## src/rtl/chip8_pkg.sv

```systemverilog
// chip8_pkg: framebuffer geometry and draw/clear FSM states shared by the display buffer.
package chip8_pkg;
  localparam int FB_W = 64;
  localparam int FB_H = 32;
  localparam int FB_BYTES = 256;
  localparam int FB_ADDR_W = 8;
  typedef enum logic [2:0] {CLEAR, IDLE, ROW, RD, WAIT, WR, DONE} fb_state_t;
endpackage

```

## src/rtl/chip8_display_buffer_fb_bram.sv

```systemverilog
// fb_bram: 256x8 dual-port RAM, port A read/write, port B read-only, 2-cycle registered reads.
module fb_bram
  import chip8_pkg::*;
(
  input  logic                 clk_in,
  input  logic                 a_we_in,
  input  logic [FB_ADDR_W-1:0] a_addr_in,
  input  logic [7:0]           a_wdata_in,
  output logic [7:0]           a_rdata_out,
  input  logic [FB_ADDR_W-1:0] b_addr_in,
  output logic [7:0]           b_rdata_out
);
  logic [7:0] mem [FB_BYTES];
  logic [7:0] a1_q, a2_q, b1_q, b2_q;
  always_ff @(posedge clk_in) begin
    if (a_we_in) mem[a_addr_in] <= a_wdata_in;
    a1_q <= mem[a_addr_in];
    b1_q <= mem[b_addr_in];
    a2_q <= a1_q;
    b2_q <= b1_q;
  end
  assign a_rdata_out = a2_q;
  assign b_rdata_out = b2_q;
endmodule

```

## src/rtl/chip8_display_buffer.sv

```systemverilog
// chip8_display_buffer: 64x32 1bpp CHIP-8 framebuffer with CLS/DXYN engine and a 3-cycle video read port.
module chip8_display_buffer
  import chip8_pkg::*;
#(
  parameter bit CLIP = 1'b1
) (
  input  logic        clk_in,
  input  logic        rst_in,
  input  logic        clear_in,
  input  logic        draw_valid_in,
  output logic        draw_ready_out,
  input  logic [7:0]  draw_x_in,
  input  logic [7:0]  draw_y_in,
  input  logic [3:0]  draw_n_in,
  input  logic        sprite_valid_in,
  output logic        sprite_ready_out,
  input  logic [7:0]  sprite_data_in,
  output logic        busy_out,
  output logic        done_out,
  output logic        collision_out,
  input  logic [15:0] hdmi_addr_in,
  output logic [7:0]  hdmi_data_out
);
  fb_state_t state_q, state_d;
  logic [8:0] cnt_q, cnt_d;
  logic [4:0] y0_q, y0_d;
  logic [2:0] shift_q, shift_d, col_q, col_d;
  logic [3:0] rows_q, rows_d, row_q, row_d;
  logic [7:0] spr_q, spr_d, hdmi_q, hdmi_d;
  logic coll_q, coll_d, half_q, half_d;
  logic draw_ready_q, draw_ready_d, sprite_ready_q, sprite_ready_d;
  logic busy_q, busy_d, done_q, done_d, collision_q, collision_d;
  logic a_we;
  logic [7:0] a_addr, a_wdata, a_rdata, b_rdata;
  logic [5:0] y;
  logic [7:0] addr_l, addr_r, new_l, new_r, cur_new;
  logic need_r, last;
  logic unused_hi;
  assign unused_hi = ^hdmi_addr_in[15:8];
  fb_bram u_ram (
    .clk_in     (clk_in),
    .a_we_in    (a_we),
    .a_addr_in  (a_addr),
    .a_wdata_in (a_wdata),
    .a_rdata_out(a_rdata),
    .b_addr_in  (hdmi_addr_in[7:0]),
    .b_rdata_out(b_rdata)
  );
  // A sprite row straddles at most two bytes: L at col, R at col+1.
  assign y       = {1'b0, y0_q} + {2'b0, row_q};
  assign addr_l  = {y[4:0], col_q};
  assign addr_r  = {y[4:0], col_q + 3'd1};
  assign new_l   = spr_q >> shift_q;
  assign new_r   = spr_q << (4'd8 - {1'b0, shift_q});
  assign need_r  = (shift_q != 3'd0) && !(CLIP && col_q == 3'd7);
  assign last    = (row_q + 4'd1) == rows_q;
  assign cur_new = half_q ? new_r : new_l;
  always_comb begin
    state_d = state_q;
    cnt_d   = cnt_q;
    y0_d    = y0_q;
    shift_d = shift_q;
    col_d   = col_q;
    rows_d  = rows_q;
    row_d   = row_q;
    spr_d   = spr_q;
    coll_d  = coll_q;
    half_d  = half_q;
    a_we    = 1'b0;
    a_addr  = addr_l;
    a_wdata = a_rdata ^ cur_new;
    case (state_q)
      CLEAR: begin
        a_we    = !cnt_q[8];
        a_addr  = cnt_q[7:0];
        a_wdata = 8'h00;
        cnt_d   = cnt_q + 9'd1;
        state_d = cnt_q[8] ? DONE : CLEAR;
      end
      IDLE: begin
        if (clear_in) begin
          state_d = CLEAR;
          cnt_d   = 9'd0;
        end else if (draw_valid_in) begin
          y0_d    = draw_y_in[4:0];
          shift_d = draw_x_in[2:0];
          col_d   = draw_x_in[5:3];
          rows_d  = draw_n_in;
          row_d   = 4'd0;
          coll_d  = 1'b0;
          half_d  = 1'b0;
          state_d = (draw_n_in == 4'd0) ? DONE : ROW;
        end
      end
      ROW: begin
        if (sprite_valid_in) begin
          spr_d = sprite_data_in;
          // Rows below the screen are consumed but never touch RAM when clipping.
          if (CLIP && y[5]) begin
            row_d   = row_q + 4'd1;
            state_d = last ? DONE : ROW;
          end else state_d = RD;
        end
      end
      RD: state_d = WAIT;
      WAIT: begin
        a_addr  = addr_r;
        state_d = WR;
      end
      WR: begin
        a_we   = 1'b1;
        a_addr = half_q ? addr_r : addr_l;
        coll_d = coll_q | (|(a_rdata & cur_new));
        if (!half_q && need_r) half_d = 1'b1;
        else begin
          half_d  = 1'b0;
          row_d   = row_q + 4'd1;
          state_d = last ? DONE : ROW;
        end
      end
      DONE: state_d = IDLE;
      default: state_d = IDLE;
    endcase
    draw_ready_d   = state_d == IDLE;
    sprite_ready_d = state_d == ROW;
    busy_d         = !(state_d == IDLE || state_d == DONE);
    done_d         = state_d == DONE;
    collision_d    = (state_d == DONE) ? ((state_q != CLEAR) & coll_d) : collision_q;
    hdmi_d         = b_rdata;
  end
  always_ff @(posedge clk_in or posedge rst_in) begin
    if (rst_in) begin
      state_q        <= CLEAR;
      cnt_q          <= 9'd0;
      y0_q           <= 5'd0;
      shift_q        <= 3'd0;
      col_q          <= 3'd0;
      rows_q         <= 4'd0;
      row_q          <= 4'd0;
      spr_q          <= 8'd0;
      coll_q         <= 1'b0;
      half_q         <= 1'b0;
      draw_ready_q   <= 1'b0;
      sprite_ready_q <= 1'b0;
      busy_q         <= 1'b1;
      done_q         <= 1'b0;
      collision_q    <= 1'b0;
      hdmi_q         <= 8'd0;
    end else begin
      state_q        <= state_d;
      cnt_q          <= cnt_d;
      y0_q           <= y0_d;
      shift_q        <= shift_d;
      col_q          <= col_d;
      rows_q         <= rows_d;
      row_q          <= row_d;
      spr_q          <= spr_d;
      coll_q         <= coll_d;
      half_q         <= half_d;
      draw_ready_q   <= draw_ready_d;
      sprite_ready_q <= sprite_ready_d;
      busy_q         <= busy_d;
      done_q         <= done_d;
      collision_q    <= collision_d;
      hdmi_q         <= hdmi_d;
    end
  end
  assign draw_ready_out   = draw_ready_q;
  assign sprite_ready_out = sprite_ready_q;
  assign busy_out         = busy_q;
  assign done_out         = done_q;
  assign collision_out    = collision_q;
  assign hdmi_data_out    = hdmi_q;
endmodule

```

## config.mk

```make
export PLATFORM = asap7
export DESIGN_NAME = chip8_display_buffer
export DESIGN_NICKNAME = d
export VERILOG_FILES = /design/src/rtl/chip8_pkg.sv /design/src/rtl/chip8_display_buffer_fb_bram.sv /design/src/rtl/chip8_display_buffer.sv
export SDC_FILE = /design/constraint.sdc
export NUM_CORES = 2
export LEC_CHECK = 0
export BUFFER_PORTS_ARGS = -buffer_cell BUFx2_ASAP7_75t_R
export CAP_MARGIN = 5
export CORE_MARGIN = 2.5
export CORE_UTILIZATION = 34
export CORNER = BC
export DETAILED_ROUTE_END_ITERATION = 10
export PLACE_DENSITY = 0.5
export SLEW_MARGIN = 10
export SYNTH_ARGS = -nofsm -noshare
export SYNTH_HDL_FRONTEND = slang
export SYNTH_SLANG_ARGS = --single-unit
```

## constraint.sdc

```tcl
# times in ps, capacitances in fF
create_clock -name clk_in -period 360 [get_ports clk_in]
set_input_delay 36 -clock clk_in [delete_from_list [all_inputs] [get_ports clk_in]]
set_output_delay 36 -clock clk_in [all_outputs]
set_load 0.5 [all_outputs]
```

Yosys cells after proc, flatten, opt, wreduce, memory -nomap -nowiden
Memory sizes are Yosys's and may differ from the RTL's. A register that Yosys moved wholly into a read port is not among the register bits.
Cells that the tools add are included.

word-level totals
  bits in registers = 70
  RAM bits = 2,048
  memories kept = 1

cells by class
  add/subtract/negate cells = 5
  eq/ne operators = 16
  shift operators = 2
  muxes and demuxes = 31
  bitwise gates (word level) = 5
  reductions and logical operators = 20

memories
  name       depth  bits a word  read ports  clocked after memory_dff  write ports  RTL line                            RTL
  u_ram.mem  256    8            2           2                         1            chip8_display_buffer_fb_bram.sv:13  logic [7:0] mem [FB_BYTES];

operators with widths
  operator                                        number
  two-way mux 3 bit                               9
  case mux 8 bit (3 select lines)                 1
  two-way mux 4 bit                               5
  case mux 3 bit (6 select lines)                 1
  case mux 9 bit (2 select lines)                 1
  two-way mux 8 bit                               2
  == test 3 bit (second input constant)           4
  != test 2 bit (second input constant)           6
  case mux 4 bit (3 select lines)                 1
  adder 9 x 1 -> 9 bit (second input constant)    1
  == test 3 x 2 -> 1 bit (second input constant)  3
  two-way mux 9 bit                               1
  nonzero test 3 bit                              3
  AND 8 bit                                       1
  OR reduction 8 bit                              1
  left shift 8 x 4 -> 8 bit                       1
  >> shifter 8 x 3 -> 8 bit                       1
  bitwise XOR 8 bit                               1
  two-way mux 1 bit                               7
  adder 5 x 4 -> 6 bit                            1
  == test 3 x 1 -> 1 bit (second input constant)  2
  case mux 1 bit (2 select lines)                 3
  AND reduction 3 bit                             2
  AND reduction 6 bit                             1
  other kinds (14)                                20

Logic depth before layout (Yosys ltp)
  word-level depth = 9
  gate-level depth with buffers = 15
  mapped depth without buffers = 11

Hierarchy
Synthesis repeated with hierarchy kept, for this count alone.

unflattened totals
  cell total of the unflattened synthesis = 15,534
  area, all modules = 1,795.294 um2

by module, submodules not included
  module                times used  cells each  area an instance (um2)  sequential area each (um2)
  fb_bram               1           15,114      1,740.254               606.528
  chip8_display_buffer  1           420         55.040                  20.470

Worst setup path after synthesis
Ideal clock, no wire load.

  path kind = register -> register
  from = reg row_q[1]
  to = mem u_ram.mem[110][7]
  arrival time = 365.4 ps
  data required time = 344.8 ps
  setup slack = -20.5 ps
  cell stages (with the launch flop) = 15
  buffers on the path = 3
  cells stage by stage = DFFASRHQNx1 > INVx1 > FAx1 > FAx1 > XNOR2x2 > XNOR2x2 > AO21x1 > AND2x2 > BUFx3 > AND2x2 > BUFx2 > BUFx2 > NAND2x1 > NAND2x1 > OA21x2

on the way
  word-level cells in the longest chain between the ends = 2

RTL lines
  element                          RTL line                            RTL
  from (decl)                      chip8_display_buffer.sv:28          logic [3:0] rows_q, rows_d, row_q, row_d;
  from (signal assigned)           chip8_display_buffer.sv:156         row_q <= row_d;
  adder 5 x 4 -> 6 bit             chip8_display_buffer.sv:50          assign y = {1'b0, y0_q} + {2'b0, row_q};
  case mux 8 bit (3 select lines)  chip8_display_buffer.sv:72          case (state_q)
  to (decl)                        chip8_display_buffer_fb_bram.sv:13

No other way between the ends.

Worst setup path in the final report
  from = reg state_q[0]
  to = reg u_ram.a1_q[2], read port of u_ram.mem

on the way
  word-level cells in the longest chain between the ends = 2

RTL lines
  element                                                    RTL line                            RTL
  from (decl)                                                chip8_display_buffer.sv:24          fb_state_t state_q, state_d;
  from (signal assigned)                                     chip8_display_buffer.sv:150         state_q <= state_d;
  == test 3 bit / logical NOT 3 bit (equally long branches)  chip8_display_buffer.sv:72
  case mux 8 bit (3 select lines) (*)                        chip8_display_buffer.sv:72
  to (decl)                                                  chip8_display_buffer_fb_bram.sv:14  logic [7:0] a1_q, a2_q, b1_q, b2_q;

Every way passes the cells marked *; elsewhere a longest branch is shown, timed or not.
A chain may end at the register's enable or synchronous reset.

==> results.yml <==
yosys:
  synth_top_cell_by_area: "DFFHQNx1"
  seq_area_frac_synth_pct: 34.7
  synth.area.top_cells: "DFFHQNx1 (34%), NAND2x1 (14%), OA21x2 (11%)"
  syn_area_um2: 1810
  async_flop_share_pct: 2.53
  avgSynthCellArea_um2: 0.119
  ys.flop_type: "DFFHQNx1"
  synthCells: 15200
  ys_ff_latch: 2134
  yosysTopAreaCellShare_pct: 33.6
  yosysWarnings: 1
  synthDistinctLibCells: 41
worst_setup_path:
  setup.worst_path.end_class: "flip-flop"
  crit_arrival_ps: 523
  worst-setup-path-type: "reg2reg"
  reg2regPathDepth: 13
  cp-start-kind: "flip-flop"
  crit_required_ps: 460
  worst-path-max-fanout: 34
floorplan:
  die_w_um: 77.9
  dieArea_um2: 6070
  die_h_um: 77.9
  start_util_pct: 34.1
  coreArea_um2: 5290
  boundaryPins: 62
  rows: 269
placement:
  io_buffers: 48
  routabilityCongestion: 0.625
  hpwlAfterDp_um: 46000
  dp_slack_ps: -53.1
power:
  leakage_nw: 1570
  power_density_nw_per_um2: 35200
  p_total_mw: 73.0
  vdd_drop_max_v: 0.0137
clock_network:
  numCtsBuffers: 123
  cts.root.buffer_cell: "BUFx16f"
  clk_latency_ps: 111
  path_clk_slew_ps: 15
  clock_sinks: 2134
  htreeDepth: 3
  cts_tree: "done"
  clock_path_buffers: 4
sta:
  clock_skew_ps: 15.3
  tightest_slew_ps: 162
  worst_slack_ps: -63.3
  maxSlewViolCount: 0
  period_needed_ps: 423
  hold_viol_final: 0
  hold_ws_ps: 23.6
  setup_violations: 1785
  maxSlewHeadroom_pct: 49.3
  rsz0062_at_grt: "yes"
  fin_crit_sh_pct: 118
  max_freq_ghz: 2.36
hold_path:
  worst_hold_path.num_cells: 1
  hp-class: "reg2reg"
routing:
  wl_per_cell_um: 3.88
  drt-pass1-iter-count: 5
  vias: 153000
  detail-route-antenna-nets: 0
  viasPerCell: 9.00
  drt-initial-drc-count: 3566
  drt-total-wl_um: 66100
  route.detailed.drc: 0
final_layout:
  nNetsFinal: 16200
  synthToLayoutAreaGrowth_pct: 14.6
  layout_commonest_cell: "NAND2x1"
  drive_above_1_share_pct: 41.0
  antennaDiodeCount: 0
  final_cell_mix: "NAND2x1 (2759), DFFHQNx1 (2080), OA21x2 (1894), OA211x2 (1631), AO21x1 (1622)"
global_route:
  grt_pass1_vias: 122000
  grt_overflow: 0
  grt_first_pass_wirelength_um: 89000
  grt_max_degree: 52
  grt_use_total_pct: 12.3
outcome:
  outcome: "complete, but fails checks"
  violations: "setup timing"
run:
  maxCapViolCount: 0
==> sequential cells by signal, indices dropped and copies added, names as in the netlist, 4 cells and up <==
register	count
cnt_q	9
hdmi_data_out	8
row_q	4
rows_q	4
spr_q	8
u_ram.a1_q	8
u_ram.a_rdata_out	8
u_ram.b1_q	8
u_ram.b_rdata_out	8
u_ram.mem	2048
y0_q	5
==> layout make-up <==
| type | instances | area, µm² |
|---|---|---|
| Tap cell | 809 | 23.6 |
| Fill cell | 26000 | 3220 |
| Tie cell | 54 | 2.36 |
| Clock inverter | 35 | 4.26 |
| Clock buffer | 193 | 67.5 |
| Timing Repair Buffer | 2233 | 263 |
| Sequential cell | 2134 | 627 |
| Multi-Input combinational cell | 10500 | 1040 |
| Inverter | 1084 | 47.6 |
==> Yosys cell counts, types with 5 or more instances <==
master	n
AND2x2	290
AND3x1	1043
AND4x1	20
AO21x1	1630
AO221x1	38
AO22x1	57
AO32x1	29
AOI211x1	13
AOI21x1	48
AOI22x1	18
BUFx2	1350
BUFx3	137
BUFx4f	8
BUFx6f	7
DFFASRHQNx1	54
DFFHQNx1	2080
INVx1	1084
NAND2x1	2952
NAND2x2	8
NOR2x1	67
OA211x2	1631
OA21x2	1894
OA22x2	5
OA31x2	5
OAI21x1	121
OAI22x1	164
OR2x2	73
OR3x1	190
OR4x1	133
XNOR2x2	7
XOR2x2	14
==> power by group <==
part | internal [mW] | leakage, nW | switching (mW)
combinational | 22.7 | 1190 | 24.0
sequential | 14.4 | 310 | 2.66
clock | 5.66 | 71.4 | 3.61
total | 42.7 | 1570 | 30.2
==> final timing paths <==
check / from / endpoint / slack (ps)
max: state_q[0]$_DFF_PP0_ / u_ram.a1_q[2]$_DFF_P_ / -63
min: u_ram.b1_q[6]$_DFF_P_ / u_ram.b_rdata_out[6]$_DFF_P_ / 24
max reg2reg: state_q[0]$_DFF_PP0_ / u_ram.a1_q[2]$_DFF_P_ / -63
min reg2reg: u_ram.b1_q[6]$_DFF_P_ / u_ram.b_rdata_out[6]$_DFF_P_ / 24
max in group asynchronous: rst_in / cnt_q[1]$_DFFE_PP0P_ / 258
min in group asynchronous: rst_in / cnt_q[8]$_DFFE_PP0P_ / 39
==> cell families (layout without fill, tap and decap cells) <==
kind of cell	after synthesis	count (layout)	synth area share, %
and+or+nand+nor	4782	4788	23.3
xor gates and xnor gates	21	21	0.186
buffers and inverters	2586	3545	8.84
adders and majority gates	4	4	0.0371
AOI/OAI and AO/OA	5662	5662	32.9
DFF	2134	2134	34.7
other	1	54	0.00242
==> worst max-delay path: stages (launching register included) <==
cell and delay [ps]:
DFFASRHQNx1 49, BUFx3 17, AND3x1 20, AO32x1 23
AOI221x1 23, BUFx6f 25, BUFx6f 27, BUFx6f 19
OA211x2 44, OA21x2 18, OR4x1 30, AO22x1 22
OA21x2 21, OR4x1 24
==> per-layer routing <==
metal	global-route usage [%]	share of wire (%)	wire length, µm
M7	0.0605	0.068	45
M3	24.4	47	30900
M6	0.00202	0.0091	6
M2	30.6	41	26900
M4	3.47	11	7170
M5	1.30	1.5	994
==> what timing repair did <==
action	in CTS	in global routing
setup buffers	153	29
resized for setup	643	84
hold buffers	234	0
cloned	100	8
hold endpoints to repair	108	0
pin swaps	113	44
setup endpoints to repair	1826	1962
==> stage by stage <==
stage               setup TNS, ps  cells  area (µm²)  util, %
CTS                         -6046  17000        2060     39.0
detailed placement         -16415  16300        1920     36.2
global placement           -19169  16300        1920     36.2
floorplan                   -21.8  15200        1810        -
global route               -26618  17000        2070     39.1
finish                     -17976  17000        2070     39.1
(Power assumes the default switching activity.)
